$ cat src/rtl/mem_arbiter_if.sv
// Requester and memory-port bundle for mem_arbiter.
// The slave modport is the arbiter's view; the master modport is the requester/memory side.
interface mem_arbiter_if;
  logic        req0;
  logic        req1;
  logic [7:0]  addr0;
  logic [7:0]  addr1;
  logic        we0;
  logic        we1;
  logic [31:0] wdata0;
  logic [31:0] wdata1;
  logic        ack0;
  logic        ack1;
  logic [31:0] rdata0;
  logic [31:0] rdata1;
  logic [7:0]  mem_addr;
  logic [31:0] mem_wdata;
  logic        mem_we;
  logic [31:0] mem_rdata;

  modport slave (
    input  req0, req1, addr0, addr1, we0, we1, wdata0, wdata1, mem_rdata,
    output ack0, ack1, rdata0, rdata1, mem_addr, mem_wdata, mem_we
  );

  modport master (
    output req0, req1, addr0, addr1, we0, we1, wdata0, wdata1, mem_rdata,
    input  ack0, ack1, rdata0, rdata1, mem_addr, mem_wdata, mem_we
  );
endinterface

$ cat src/rtl/mem_arbiter.sv
// Two-requester arbiter/sequencer for port A of the 256x32 data memory.
// Define ARB_FIXED_PRIO_EN for fixed priority (requester 0 wins); default is round-robin.
module mem_arbiter (
  input  logic          clk,
  input  logic          rst,
  mem_arbiter_if.slave  bus
);

  typedef enum logic [1:0] {IDLE, ACCESS, RESP} state_e;

  state_e      state_q, state_d;
  logic        owner_q, owner_d;
  logic [7:0]  addr_q, addr_d;
  logic [31:0] wdata_q, wdata_d;
  logic        we_q, we_d;
  logic [31:0] rdata0_q, rdata0_d;
  logic [31:0] rdata1_q, rdata1_d;
  logic        ack0_q, ack0_d;
  logic        ack1_q, ack1_d;
  logic        win;
`ifndef ARB_FIXED_PRIO_EN
  logic        last_q, last_d;
`endif

  always_ff @(posedge clk or posedge rst) begin
    if (rst) begin
      state_q  <= IDLE;
      owner_q  <= 1'b0;
      addr_q   <= '0;
      wdata_q  <= '0;
      we_q     <= 1'b0;
      rdata0_q <= '0;
      rdata1_q <= '0;
      ack0_q   <= 1'b0;
      ack1_q   <= 1'b0;
`ifndef ARB_FIXED_PRIO_EN
      last_q   <= 1'b1;  // "last grant was 1" so requester 0 wins first
`endif
    end else begin
      state_q  <= state_d;
      owner_q  <= owner_d;
      addr_q   <= addr_d;
      wdata_q  <= wdata_d;
      we_q     <= we_d;
      rdata0_q <= rdata0_d;
      rdata1_q <= rdata1_d;
      ack0_q   <= ack0_d;
      ack1_q   <= ack1_d;
`ifndef ARB_FIXED_PRIO_EN
      last_q   <= last_d;
`endif
    end
  end

  always_comb begin
    state_d  = state_q;
    owner_d  = owner_q;
    addr_d   = addr_q;
    wdata_d  = wdata_q;
    we_d     = we_q;
    rdata0_d = rdata0_q;
    rdata1_d = rdata1_q;
    ack0_d   = 1'b0;
    ack1_d   = 1'b0;
    win      = 1'b0;
`ifndef ARB_FIXED_PRIO_EN
    last_d   = last_q;
`endif

    if (bus.req0 && bus.req1) begin
`ifdef ARB_FIXED_PRIO_EN
      win = 1'b0;
`else
      win = ~last_q;
`endif
    end else begin
      win = bus.req1;
    end

    case (state_q)
      IDLE: begin
        if (bus.req0 || bus.req1) begin
          owner_d = win;
          addr_d  = win ? bus.addr1  : bus.addr0;
          wdata_d = win ? bus.wdata1 : bus.wdata0;
          we_d    = win ? bus.we1    : bus.we0;
`ifndef ARB_FIXED_PRIO_EN
          last_d  = win;
`endif
          state_d = ACCESS;
        end
      end
      ACCESS: begin
        // Read-before-write: prior contents are captured on the committing edge
        if (owner_q) begin
          rdata1_d = bus.mem_rdata;
          ack1_d   = 1'b1;
        end else begin
          rdata0_d = bus.mem_rdata;
          ack0_d   = 1'b1;
        end
        state_d = RESP;
      end
      RESP:    state_d = IDLE;
      default: state_d = IDLE;
    endcase
  end

  assign bus.ack0      = ack0_q;
  assign bus.ack1      = ack1_q;
  assign bus.rdata0    = rdata0_q;
  assign bus.rdata1    = rdata1_q;
  assign bus.mem_addr  = addr_q;
  assign bus.mem_wdata = wdata_q;
  assign bus.mem_we    = (state_q == ACCESS) && we_q;

endmodule

$ cat src/flat_wrapper.sv
// flat-port wrapper written by rule: the top's interface ports become plain ports
module mem_arbiter_flat 
  (clk, rst, bus_req0, bus_req1, bus_addr0, bus_addr1, bus_we0, bus_we1, bus_wdata0, bus_wdata1, bus_mem_rdata, bus_ack0, bus_ack1, bus_rdata0, bus_rdata1, bus_mem_addr, bus_mem_wdata, bus_mem_we);
  mem_arbiter_if bus_i ();
  input  logic clk;
  input  logic rst;
  input wire logic [$bits(bus_i.req0)-1:0] bus_req0;
  input wire logic [$bits(bus_i.req1)-1:0] bus_req1;
  input wire logic [$bits(bus_i.addr0)-1:0] bus_addr0;
  input wire logic [$bits(bus_i.addr1)-1:0] bus_addr1;
  input wire logic [$bits(bus_i.we0)-1:0] bus_we0;
  input wire logic [$bits(bus_i.we1)-1:0] bus_we1;
  input wire logic [$bits(bus_i.wdata0)-1:0] bus_wdata0;
  input wire logic [$bits(bus_i.wdata1)-1:0] bus_wdata1;
  input wire logic [$bits(bus_i.mem_rdata)-1:0] bus_mem_rdata;
  output wire logic [$bits(bus_i.ack0)-1:0] bus_ack0;
  output wire logic [$bits(bus_i.ack1)-1:0] bus_ack1;
  output wire logic [$bits(bus_i.rdata0)-1:0] bus_rdata0;
  output wire logic [$bits(bus_i.rdata1)-1:0] bus_rdata1;
  output wire logic [$bits(bus_i.mem_addr)-1:0] bus_mem_addr;
  output wire logic [$bits(bus_i.mem_wdata)-1:0] bus_mem_wdata;
  output wire logic [$bits(bus_i.mem_we)-1:0] bus_mem_we;
  assign bus_i.req0 = bus_req0;
  assign bus_i.req1 = bus_req1;
  assign bus_i.addr0 = bus_addr0;
  assign bus_i.addr1 = bus_addr1;
  assign bus_i.we0 = bus_we0;
  assign bus_i.we1 = bus_we1;
  assign bus_i.wdata0 = bus_wdata0;
  assign bus_i.wdata1 = bus_wdata1;
  assign bus_i.mem_rdata = bus_mem_rdata;
  assign bus_ack0 = bus_i.ack0;
  assign bus_ack1 = bus_i.ack1;
  assign bus_rdata0 = bus_i.rdata0;
  assign bus_rdata1 = bus_i.rdata1;
  assign bus_mem_addr = bus_i.mem_addr;
  assign bus_mem_wdata = bus_i.mem_wdata;
  assign bus_mem_we = bus_i.mem_we;
  mem_arbiter u_core (.clk(clk), .rst(rst), .bus(bus_i));
endmodule
$ cat config.mk
export PLATFORM = ihp-sg13g2
export DESIGN_NAME = mem_arbiter_flat
export DESIGN_NICKNAME = d
export VERILOG_FILES = /design/src/rtl/mem_arbiter_if.sv /design/src/rtl/mem_arbiter.sv /design/src/flat_wrapper.sv
export SDC_FILE = /design/constraint.sdc
export NUM_CORES = 1
export LEC_CHECK = 0
export BUFFER_PORTS_ARGS = -buffer_cell sg13g2_buf_2
export CORE_MARGIN = 25
export CORE_UTILIZATION = 44
export CTS_CLUSTER_DIAMETER = 40
export CTS_CLUSTER_SIZE = 7
export DETAILED_ROUTE_END_ITERATION = 10
export PLACE_DENSITY_LB_ADDON = 0.05
export SLEW_MARGIN = 0
export SYNTH_ARGS = -nofsm -noshare
export SYNTH_HDL_FRONTEND = slang
export SYNTH_SLANG_ARGS = --single-unit
$ cat constraint.sdc
create_clock -name clk -period 2.7 [get_ports clk]
set_input_delay 0.54 -clock clk [delete_from_list [all_inputs] [get_ports clk]]
set_output_delay 0.54 -clock clk [all_outputs]
set_load 0.01 [all_outputs]
Word-level counts from Yosys, hierarchy flattened
Cells that the tools add are included.
- multiplexer cells: 10
- bitwise gates (word level): 2
- reduce and logical (&&, ||, !) cells: 7
- eq/ne operators: 2
- operators with widths (kind ; number):
    32-bit 2-to-1 mux ; 1
    8-bit 2-to-1 mux ; 1
    1-bit 2-to-1 mux ; 6
    2-bit AND reduction ; 3
    2-bit one-hot mux with 2 select lines ; 1
    2-bit by 1-bit equality test with 1-bit output, second input constant ; 1
    1-bit logical AND ; 2
    2-bit logical NOT ; 1
    2-bit 2-to-1 mux ; 1
    2-bit by 1-bit inequality test with 1-bit output, second input constant ; 1
    1-bit NOT ; 2
    1-bit logical OR ; 1
- bits in registers: 111
- word-level logic and storage cells: 31
- input bits: 118

Depth between registers and ports, before layout
Gate-level depths: netlist of run 1.
- depth in word-level cells: 3
- gate-level depth with buffers: 6
- mapped depth without buffers: 3

Worst setup path before layout of run 1
Ideal clock, no wire load.
- kind: input -> register
- from: input bus_req0
- to: register u_core.addr_q[7] (netlist: u_core.bus.mem_addr[7])
- arrival: 1.027 ns
- stages: 6
- path slack: 1.551 ns
- path through: buf_2 nand2b_1 buf_2 buf_2 nand4_1 nand3_1
- longest elaborated chain between the ends: 3
- elaborated cells on any way between the ends: 5
- those cells by class: 2 x mux; 3 x reduce/logical
- ends and longest elaborated chain (item ; line ; text):
    from (decl) ; flat_wrapper.sv:7 ; input wire logic [$bits(bus_i.req0)-1:0] bus_req0;
    1-bit logical AND ; mem_arbiter.sv:70 ; if (bus.req0 && bus.req1) begin
    1-bit 2-to-1 mux ; mem_arbiter.sv:70 ;
    8-bit 2-to-1 mux ; mem_arbiter.sv:84 ; addr_d = win ? bus.addr1 : bus.addr0;
    to (signal assigned) ; mem_arbiter.sv:42 ; addr_q <= addr_d;
    to (decl) ; mem_arbiter.sv:13 ; logic [7:0] addr_q, addr_d;
Parallel ways exist; a longest one is shown, timed or not.
A chain may end at the register's enable or synchronous reset.

Worst setup path after layout of run 1
- from: input bus_req1
- to: register u_core.wdata_q[16] (netlist: u_core.bus.mem_wdata[16])
- longest elaborated chain between the ends: 3
- elaborated cells on any way between the ends: 5
- those cells by class: 2 x mux; 3 x reduce/logical
- ends and longest elaborated chain (item ; line ; text):
    from (decl) ; flat_wrapper.sv:8 ; input wire logic [$bits(bus_i.req1)-1:0] bus_req1;
    1-bit logical AND ; mem_arbiter.sv:70 ;
    1-bit 2-to-1 mux ; mem_arbiter.sv:70 ;
    32-bit 2-to-1 mux ; mem_arbiter.sv:85 ; wdata_d = win ? bus.wdata1 : bus.wdata0;
    to (signal assigned) ; mem_arbiter.sv:43 ; wdata_q <= wdata_d;
    to (decl) ; mem_arbiter.sv:14 ; logic [31:0] wdata_q, wdata_d;
Parallel ways exist; a longest one is shown, timed or not.

==> reports/qor.yml, run 1 <==
ys_ff_latch: 111
cpPeakStageDelay_ps: 210
drc: 0
max_freq_mhz: 678
via_per_inst: 6.10
ys_types: 17
setup_slack_ps: 1230
layout.nets: 793
cp.arrival_ps: 1640
drive_above_1_share: 0.378
netlist_area_um2: 8870
maxSlewHeadroom: 0.909
stdcell_area_um2: 11700
worstPathMaxFanout: 8
clock_path_buffers: 2
cts_inserted_buffers: 17
drv_fanout: 1
hold_buffers: 0
vias: 4109
status: "finished with violations"
core_area_um2: 19700
tns_ps: 0
cts_setup_buffers: 0
taps: 0
setup_viol: 0
antenna_found_initial: 0
grt_max_degree: 17
max_cap_violations: 0
skew_ps: 4.06
grt_pass1_vias: 4515
pre_cts_slack_ps: 957
cts.clk_slew.worst_paths_ps: 30
critPathLaunchType: "primary input"
report.final.slew_viol_count: 0
synth_fp_nets: 519
cts_root_buf: "buf_8"
cp-end-kind: "flip-flop"
cts-resized-gates: 0
clock_latency_ps: 290
io_pins: 225
fp.dieH_um: 192
row_count: 37
violations: "max-fanout violations"
grt_overflow: 0
worstSetupPathType: "in -> reg"
path_cells: "buf_2 > buf_1 > nand2_2 > buf_2 > buf_1 > buf_1 > nand4_1 > nand3_1"
critical_path_required_ps: 2870
grt_pass1_wl_um: 33900
critPathBufInv: 5
avgRoutedWirePerCell_um: 34.2
worstMarginPinSlew_ps: 229
start_util: 0.449
die-area_um2: 36900
syn_avg_cell_area_um2: 22.1
rsz0062_at_grt: "false"
syn_to_final_growth_pct: 32.4
finalHoldWorstSlack_ps: 314
drt-total-wl_um: 23100
yosysSeqAreaShare: 0.613
critPathSlowestCell: "buf_1"
ir_drop_mv: 3.49
min-delay-path-class: "reg -> reg"
h-tree-depth: 4
diodes: 0
placed_area_um2: 11000
track_usage: 0.0831
die_x_um: 192
cts_tree: "done"
netlist_instances: 401
cp_top_family: "buffers and inverters"
antenna_left: 0
io_buffers: 224
ff2ff_setup_slack_ps: 1280
place.gp.congestion: 0.582
ys_warn_count: 1
place_hpwl_um: 19100
period_share: 0.546
leakagePower_nw: 584
dr.pass1.iters: 4
clock_sinks: 111
hold_violations: 0
drtIter0Drc: 246
power_density_nw_per_um2: 602
final.min_clock_period_ps: 1470
crit_top_cell: "buf_1"
flip-flops by register name, summed over array words and instances, names as in the netlist:
signal / count
u_core.owner_q: 1
u_core.last_q: 1
u_core.bus.ack0: 1
u_core.bus.ack1: 1
u_core.bus.mem_addr: 8
u_core.bus.rdata1: 32
u_core.bus.rdata0: 32
u_core.state_q: 2
u_core.bus.mem_wdata: 32
u_core.we_q: 1
routing by layer:
metal / track usage / vias up / wire (µm)
Metal5: 0 / - / 0
Metal4: 0 / 0 / 326
Metal3: 0.138 / 65 / 10700
Metal2: 0.201 / 1902 / 12000
Metal1: - / 2142 / -
cell type report:
class / count / area [µm²]
Clock buffer: 17 / 749
Clock inverter: 1 / 5.44
Inverter: 4 / 21.8
Timing Repair Buffer: 299 / 2590
Fill cell: 1043 / 8000
Multi-Input combinational cell: 242 / 2940
Sequential cell: 111 / 5440
power breakdown:
group	internal, W	total (W)	switching (W)
registers	0.00335	0.00364	0.000286
logic	0.00104	0.00209	0.00104
clock network	0.000887	0.00134	0.000453
total	0.00529	0.00707	0.00178
path summary, 6_finish.rpt:
kind	startpoint	to	cells past startpoint
worst max-delay path	bus_req1	u_core.bus.mem_wdata[16]$_DFFE_PP0P_	8
worst min-delay path	u_core.bus.rdata1[31]$_DFFE_PP0P_	u_core.bus.rdata1[31]$_DFFE_PP0P_	1
worst max register to register	u_core.state_q[1]$_DFFE_PP0P_	u_core.bus.mem_wdata[16]$_DFFE_PP0P_	7
worst min register to register	u_core.bus.rdata1[31]$_DFFE_PP0P_	u_core.bus.rdata1[31]$_DFFE_PP0P_	1
max in group asynchronous	rst	u_core.bus.rdata1[29]$_DFFE_PP0P_	5
min in group asynchronous	rst	u_core.bus.rdata0[20]$_DFFE_PP0P_	2
per-stage QoR:
step                instances  total power [W]   util
floorplan                 401          0.00485      -
global placement          656          0.00575  0.557
detailed placement        656          0.00578  0.557
CTS                       674          0.00714  0.595
global route              674          0.00743  0.595
finish                    674          0.00707  0.595
cells in the mapped netlist:
master | n | area [µm²]
nor2b_2 | 1 | 12.7
nor2_2 | 2 | 21.8
buf_1 | 18 | 131
mux2_2 | 3 | 59.9
nand4_1 | 82 | 893
inv_1 | 4 | 21.8
nand2b_1 | 1 | 9.07
mux2_1 | 61 | 1110
or2_2 | 1 | 10.9
o21ai_1 | 43 | 390
nand2_2 | 2 | 21.8
buf_2 | 19 | 172
dfrbpq_1 | 111 | 5440
nand3_1 | 43 | 390
buf_8 | 7 | 165
and2_1 | 2 | 18.1
nor2_1 | 1 | 7.26
cell families after synthesis:
kind of cell    count (synthesis)  share of synthesized area
mux                            64                      0.132
simple gates                  135                      0.156
flops                         111                      0.613
buf+inv                        48                     0.0552
compound gates                 43                     0.0440
placed cells by master, fill, tap and decap left out, types with 2 or more instances in the layout:
cell        n
o21ai_1    43
and2_1      2
inv_1       5
mux2_1     61
nand3_1    43
nand2_2     2
dfrbpq_1  111
nand4_1    82
buf_1      70
buf_16     16
nor2_2      2
mux2_2      3
buf_2     229
Note: power is estimated with default switching activity, not from simulation.
==> run 2: changes to the inputs <==
==> constraint.sdc (replaced) <==
create_clock -name clk -period 1.3 [get_ports clk]
set_input_delay 0.26 -clock clk [delete_from_list [all_inputs] [get_ports clk]]
set_output_delay 0.26 -clock clk [all_outputs]
set_load 0.01 [all_outputs]
==> run 2 against run 1 <==
  * The run still ends with max-fanout violations unresolved
  * Clock skew about the same
  * Worst setup slack worse by 1100 ps
  * Flip-flop and latch count unchanged
  * Die area unchanged
==> reports/qor.yml, run 2 (synthesized netlist as in run 1, its figures left out) <==
status: "finished with violations"
violations: "max-fanout violations"
die-area_um2: 36900  # unchanged
final_common_cell: "buf_2"
drc: 0  # unchanged
pwr-share-clk: 0.188  # -0.002
worstSetupPathType: "reg -> out"
via_per_inst: 6.12  # +0.46%
setup_viol: 0  # unchanged
report.final.slew_viol_count: 0  # unchanged
core_area_um2: 19700  # unchanged
place_hpwl_um: 19600  # +2.5%
diodes: 0  # unchanged
layout_common_cells: "244 x buf_2, 111 x dfrbpq_1, 82 x nand4_1"
stdcell_count: 690  # +2.4%
min-delay-path-class: "in -> reg"
grt_overflow: 0  # unchanged
worstPathMaxFanout: 4  # -4
p_sw_w: 0.00374  # +110%
start_util: 0.449  # unchanged
final.min_clock_period_ps: 1130
antenna_found_initial: 0  # unchanged
dp_cells: 672  # +2.4%
grt_pass1_vias: 4525  # +0.22%
io_pins: 225  # unchanged
power_density_nw_per_um2: 1240  # +110%
seq_power_share: 0.508  # -0.007
drtIter0Drc: 214  # -13%
cts_inserted_buffers: 17  # unchanged
leakagePower_nw: 575  # -1.5%
grt_max_degree: 17  # unchanged
io_buffers: 224  # unchanged
syn_to_final_growth_pct: 34.8
avgRoutedWirePerCell_um: 34.2  # about the same
cp-end-kind: "output port"
die_x_um: 192  # unchanged
max_cap_violations: 0  # unchanged
drt-total-wl_um: 23600  # +2.4%
max_freq_mhz: 888
period_share: 0.867
rsz0062_at_grt: "false"
internal-power_w: 0.0111  # +110%
cp.arrival_ps: 870  # -770 ps
grt_pass1_wl_um: 34400  # +1.6%
drv_fanout: 1  # unchanged
cts_setup_buffers: 0  # unchanged
tns_ps: 0  # unchanged
cts_tree: "done"
clock_latency_ps: 290  # about the same
taps: 0  # unchanged
skew_ps: 3.62  # -0.442 ps
place.gp.congestion: 0.574  # -1.3%
critical_path_required_ps: 1040  # -1830 ps
critPathLaunchType: "flip-flop"
drive_above_1_share: 0.400  # +0.0217
cts_root_buf: "buf_8"
power.share.switching: 0.252  # about the same
power_frac_comb: 0.304  # +0.009
clock_sinks: 111  # unchanged
clock_path_buffers: 2  # unchanged
nFillCells: 1018  # -2.4%
track_usage: 0.0845  # +0.00142
hold_buffers: 0  # unchanged
hold_violations: 0  # unchanged
row_count: 37  # unchanged
fp.dieH_um: 192  # unchanged
cts-resized-gates: 0  # unchanged
vias: 4226  # +2.8%
maxSlewHeadroom: 0.906  # -0.00212
dr.pass1.iters: 4  # unchanged
antenna_left: 0  # unchanged
cts.clk_slew.worst_paths_ps: 30  # about the same
layout.nets: 809  # +2.0%
h-tree-depth: 4  # unchanged
ir_drop_mv: 12.1  # +250%
worstMarginPinSlew_ps: 235  # +5.30 ps
-- run 2: cell types whose count changed in the layout (fill, tap and decap cells not counted) --
cell | before | now
buf_1 | 70 | 66
buf_2 | 229 | 244
buf_4 | 0 | 2
buf_8 | 1 | 4
inv_1 | 5 | 4
inv_4 | 0 | 1
-- run 2: area by class of cell --
type | count | area, µm² | area share
Clock buffer | 17 | 749 | 0.0627
Inverter | 4 | 27.2 | 0.00228
Sequential cell | 111 | 5440 | 0.455
Clock inverter | 1 | 5.44 | 0.000455
Multi-Input combinational cell | 242 | 2940 | 0.246
Timing Repair Buffer | 315 | 2790 | 0.234
-- run 2: layer usage --
layer | vias up | global-route usage | wire length, µm
Metal4 | 0 | 0.000366 | 380
Metal5 | - | 0 | 0
Metal2 | 1968 | 0.216 | 12800
Metal1 | 2179 | - | -
Metal3 | 79 | 0.131 | 10400
-- run 2: per-stage QoR --
stage | total power [W] | utilization | setup WS [ps] | hold slack [ps] | cell area (µm²)
floorplan | 0.0100 | - | 353 | 277 | 8870
global placement | 0.0120 | 0.566 | 251 | 295 | 11200
detailed placement | 0.0121 | 0.567 | 179 | 307 | 11200
CTS | 0.0150 | 0.606 | 156 | 143 | 12000
global route | 0.0156 | 0.606 | 110 | 134 | 12000
finish | 0.0148 | 0.606 | 173 | 158 | 12000
-- run 2: power by group through the flow --
stage	combinational, W	clock [W]	sequential, W
global placement	0.00450	0	0.00754
global route	0.00492	0.00295	0.00768
detailed placement	0.00456	0	0.00758
floorplan	0.00226	0	0.00778
finish	0.00450	0.00278	0.00753
CTS	0.00457	0.00283	0.00755
-- run 2: final timing paths --
kind                       cells after the start                           from  slack [ps]                                   end
setup / recovery                               3  u_core.state_q[0]$_DFFE_PP0P_         170                            bus_mem_we
hold reg to reg                                1  u_core.state_q[1]$_DFFE_PP0P_         310         u_core.state_q[1]$_DFFE_PP0P_
min in group asynchronous                      2                            rst         200  u_core.bus.mem_wdata[16]$_DFFE_PP0P_
setup reg to reg                               5  u_core.state_q[1]$_DFFE_PP0P_         260  u_core.bus.mem_wdata[31]$_DFFE_PP0P_
max in group asynchronous                      4                            rst         670     u_core.bus.rdata1[24]$_DFFE_PP0P_
hold / removal                                 3                   bus_addr1[0]         160    u_core.bus.mem_addr[0]$_DFFE_PP0P_
-- run 2: worst max-delay path, stage by stage, from the launching register on --
cell      delay (ps)
dfrbpq_1         200
nor2b_2          150
and2_1           130
buf_2             90
==> run 3: changes to the inputs <==
--- a/config.mk
+++ b/config.mk
@@ -7,11 +7,13 @@
 export LEC_CHECK = 0
 export BUFFER_PORTS_ARGS = -buffer_cell sg13g2_buf_2
 export CORE_MARGIN = 25
-export CORE_UTILIZATION = 44
+export CORE_UTILIZATION = 45
+export CTS_BUF_LIST = sg13g2_buf_4
 export CTS_CLUSTER_DIAMETER = 40
 export CTS_CLUSTER_SIZE = 7
 export DETAILED_ROUTE_END_ITERATION = 10
 export PLACE_DENSITY_LB_ADDON = 0.05
+export REMOVE_ABC_BUFFERS = 1
 export SLEW_MARGIN = 0
 export SYNTH_ARGS = -nofsm -noshare
 export SYNTH_HDL_FRONTEND = slang
==> run 3 against run 2 <==
  * The flow still finishes with violations (max-fanout violations)
  * Global-route usage rose by 0.34 points
  * Final cell count rose by 0.58%
  * Maximum frequency rose by 1.6%
  * Worst hold slack got worse by 14 ps
  * Flip-flop and latch count did not move
  * Design area fell by 3.4%
  * Register-to-register slack got worse by 30 ps
  * Sequential power barely moved
  * Via count rose by 0.71%
  * Total power fell by 10%
  * Critical path depth did not move
  * Critical path type unchanged
  * Largest cell class unchanged
==> reports/qor.yml, run 3 (synthesized netlist as in run 1, its figures left out) <==
via_per_inst: 6.13  # +0.13%
io_pins: 225  # unchanged
place.gp.congestion: 0.582  # +1.4%
layout.nets: 813  # +0.49%
drv_fanout: 1  # unchanged
hold_violations: 0  # unchanged
skew_ps: 3.78  # +0.162 ps
hold_depth: 3  # unchanged
rsz0062_at_grt: "false"
cts_setup_buffers: 0  # unchanged
min-delay-path-class: "in -> reg"
dr_wl_metal3_um: 11700  # +13%
ff2ff_setup_slack_ps: 230  # -30 ps
grt_overflow: 0  # unchanged
final_common_cell: "buf_2"
drive_above_1_share: 0.398  # -0.00231
placed_area_um2: 11300  # +0.84%
worstSetupPathType: "reg -> out"
antenna_left: 0  # unchanged
wl_metal2_um: 11700  # -8.6%
setup_viol: 0  # unchanged
r2r_start: "u_core.state_q[0]$_DFFE_PP0P_"
pre_cts_slack_ps: 165  # -13.8 ps
taps: 0  # unchanged
hold_end: "u_core.bus.mem_wdata[8]$_DFFE_PP0P_"
violations: "max-fanout violations"
drt-total-wl_um: 23900  # +1.0%
rr_worst_depth: 4  # -1
stdcell_area_um2: 11500  # -3.4%
vias: 4256  # +0.71%
dr_wl_metal4_um: 399  # +5.0%
status: "finished with violations"
critical_path_required_ps: 1040  # about the same
hold_buffers: 0  # unchanged
max_cap_violations: 0  # unchanged
core_area_um2: 19000  # -3.7%
cp-end-kind: "output port"
power_density_nw_per_um2: 1160  # -6.8%
fp.dieH_um: 190  # -0.83%
cts.clk_slew.worst_paths_ps: 50  # +20 ps
max_freq_mhz: 902  # +1.6%
final.min_clock_period_ps: 1110  # -18.1 ps
nFillCells: 987  # -3.0%
hp-start: "bus_wdata1[8]"
io_buffers: 224  # unchanged
avgRoutedWirePerCell_um: 34.4  # +0.43%
cts_root_buf: "buf_4"
cp.arrival_ps: 850  # -20 ps
critPathLaunchType: "flip-flop"
period_share: 0.853  # -0.0139
ir_drop_mv: 11.7  # -3.1%
drtIter0Drc: 276  # +29%
die-area_um2: 36200  # -1.6%
clock_sinks: 111  # unchanged
grt_pass1_vias: 4728  # +4.5%
diodes: 0  # unchanged
top_layer: "Metal4"
worstMarginPinSlew_ps: 237  # +1.92 ps
antenna_found_initial: 0  # unchanged
layout_common_cells: "239 x buf_2, 111 x dfrbpq_1, 82 x nand4_1"
h-tree-depth: 4  # unchanged
track_usage: 0.0879  # +0.00338
start_util: 0.467  # +0.0172
row_count: 36  # -2.7%
syn_to_final_growth_pct: 30.2
clock_path_buffers: 2  # unchanged
grt_max_degree: 17  # unchanged
maxSlewHeadroom: 0.906  # about the same
setup_slack_ps: 191  # +18.1 ps
report.final.slew_viol_count: 0  # unchanged
clock_latency_ps: 300  # about the same
place_hpwl_um: 20100  # +2.5%
cts-resized-gates: 0  # unchanged
cts_tree: "done"
drc: 0  # unchanged
cts_inserted_buffers: 17  # unchanged
worstPathMaxFanout: 4  # unchanged
die_x_um: 190  # -0.83%
finalHoldWorstSlack_ps: 144  # -14.1 ps
r2r-end: "u_core.bus.rdata0[31]$_DFFE_PP0P_"
leakagePower_nw: 545  # -5.3%
grt_pass1_wl_um: 35000  # +1.8%
dr.pass1.iters: 6  # +2
-- run 3: how the worst max path moves through the flow --
stage | start | endpoint | slack [ps] | cells after the start
after floorplan | rst | u_core.bus.ack0$_DFF_PP0_ | -1070 | 1
after global placement | bus_req1 | u_core.bus.mem_wdata[15]$_DFFE_PP0P_ | 220 | 5
after detailed placement | bus_req0 | u_core.bus.mem_addr[4]$_DFFE_PP0P_ | 160 | 6
after CTS | u_core.state_q[0]$_DFFE_PP0P_ | bus_mem_we | 170 | 3
after global routing | u_core.state_q[0]$_DFFE_PP0P_ | bus_mem_we | 100 | 3
final | u_core.state_q[0]$_DFFE_PP0P_ | bus_mem_we | 190 | 3
-- run 3: layer usage --
| layer | vias up | GRT usage |
|---|---|---|
| Metal1 | 2193 | - |
| Metal2 | 1988 | 0.204 |
| Metal3 | 75 | 0.151 |
| Metal4 | 0 | 0.00135 |
| Metal5 | - | 0 |
-- run 3: area by class of cell --
cell class	instances	area, µm²	area share
flip-flops and latches	111	5440	0.471
repair buffers	319	2890	0.251
clock buffers	17	247	0.0214
inverters	4	21.8	0.00189
clock inverters	1	5.44	0.000471
multi-input cells	242	2940	0.255
-- run 3: worst max-delay path: stages (launching register included) --
cell and delay, ps:
dfrbpq_1 210, nor2b_2 150, and2_1 110, buf_2 90
-- run 3: per-stage QoR --
stage               utilization  cells  power [W]  setup TNS [ps]
floorplan                     -    357    0.00972         -124830
global placement          0.594    676     0.0122               0
detailed placement        0.594    676     0.0123               0
CTS                       0.607    694     0.0135               0
global route              0.607    694     0.0141               0
finish                    0.607    694     0.0133               0
-- run 3: report_power, final --
| part | total (W) | internal [W] | switching (W) |
|---|---|---|---|
| combinational | 0.00466 | 0.00239 | 0.00227 |
| sequential | 0.00752 | 0.00694 | 0.000577 |
| clock | 0.00116 | 0.000481 | 0.000675 |
| total | 0.0133 | 0.00981 | 0.00352 |
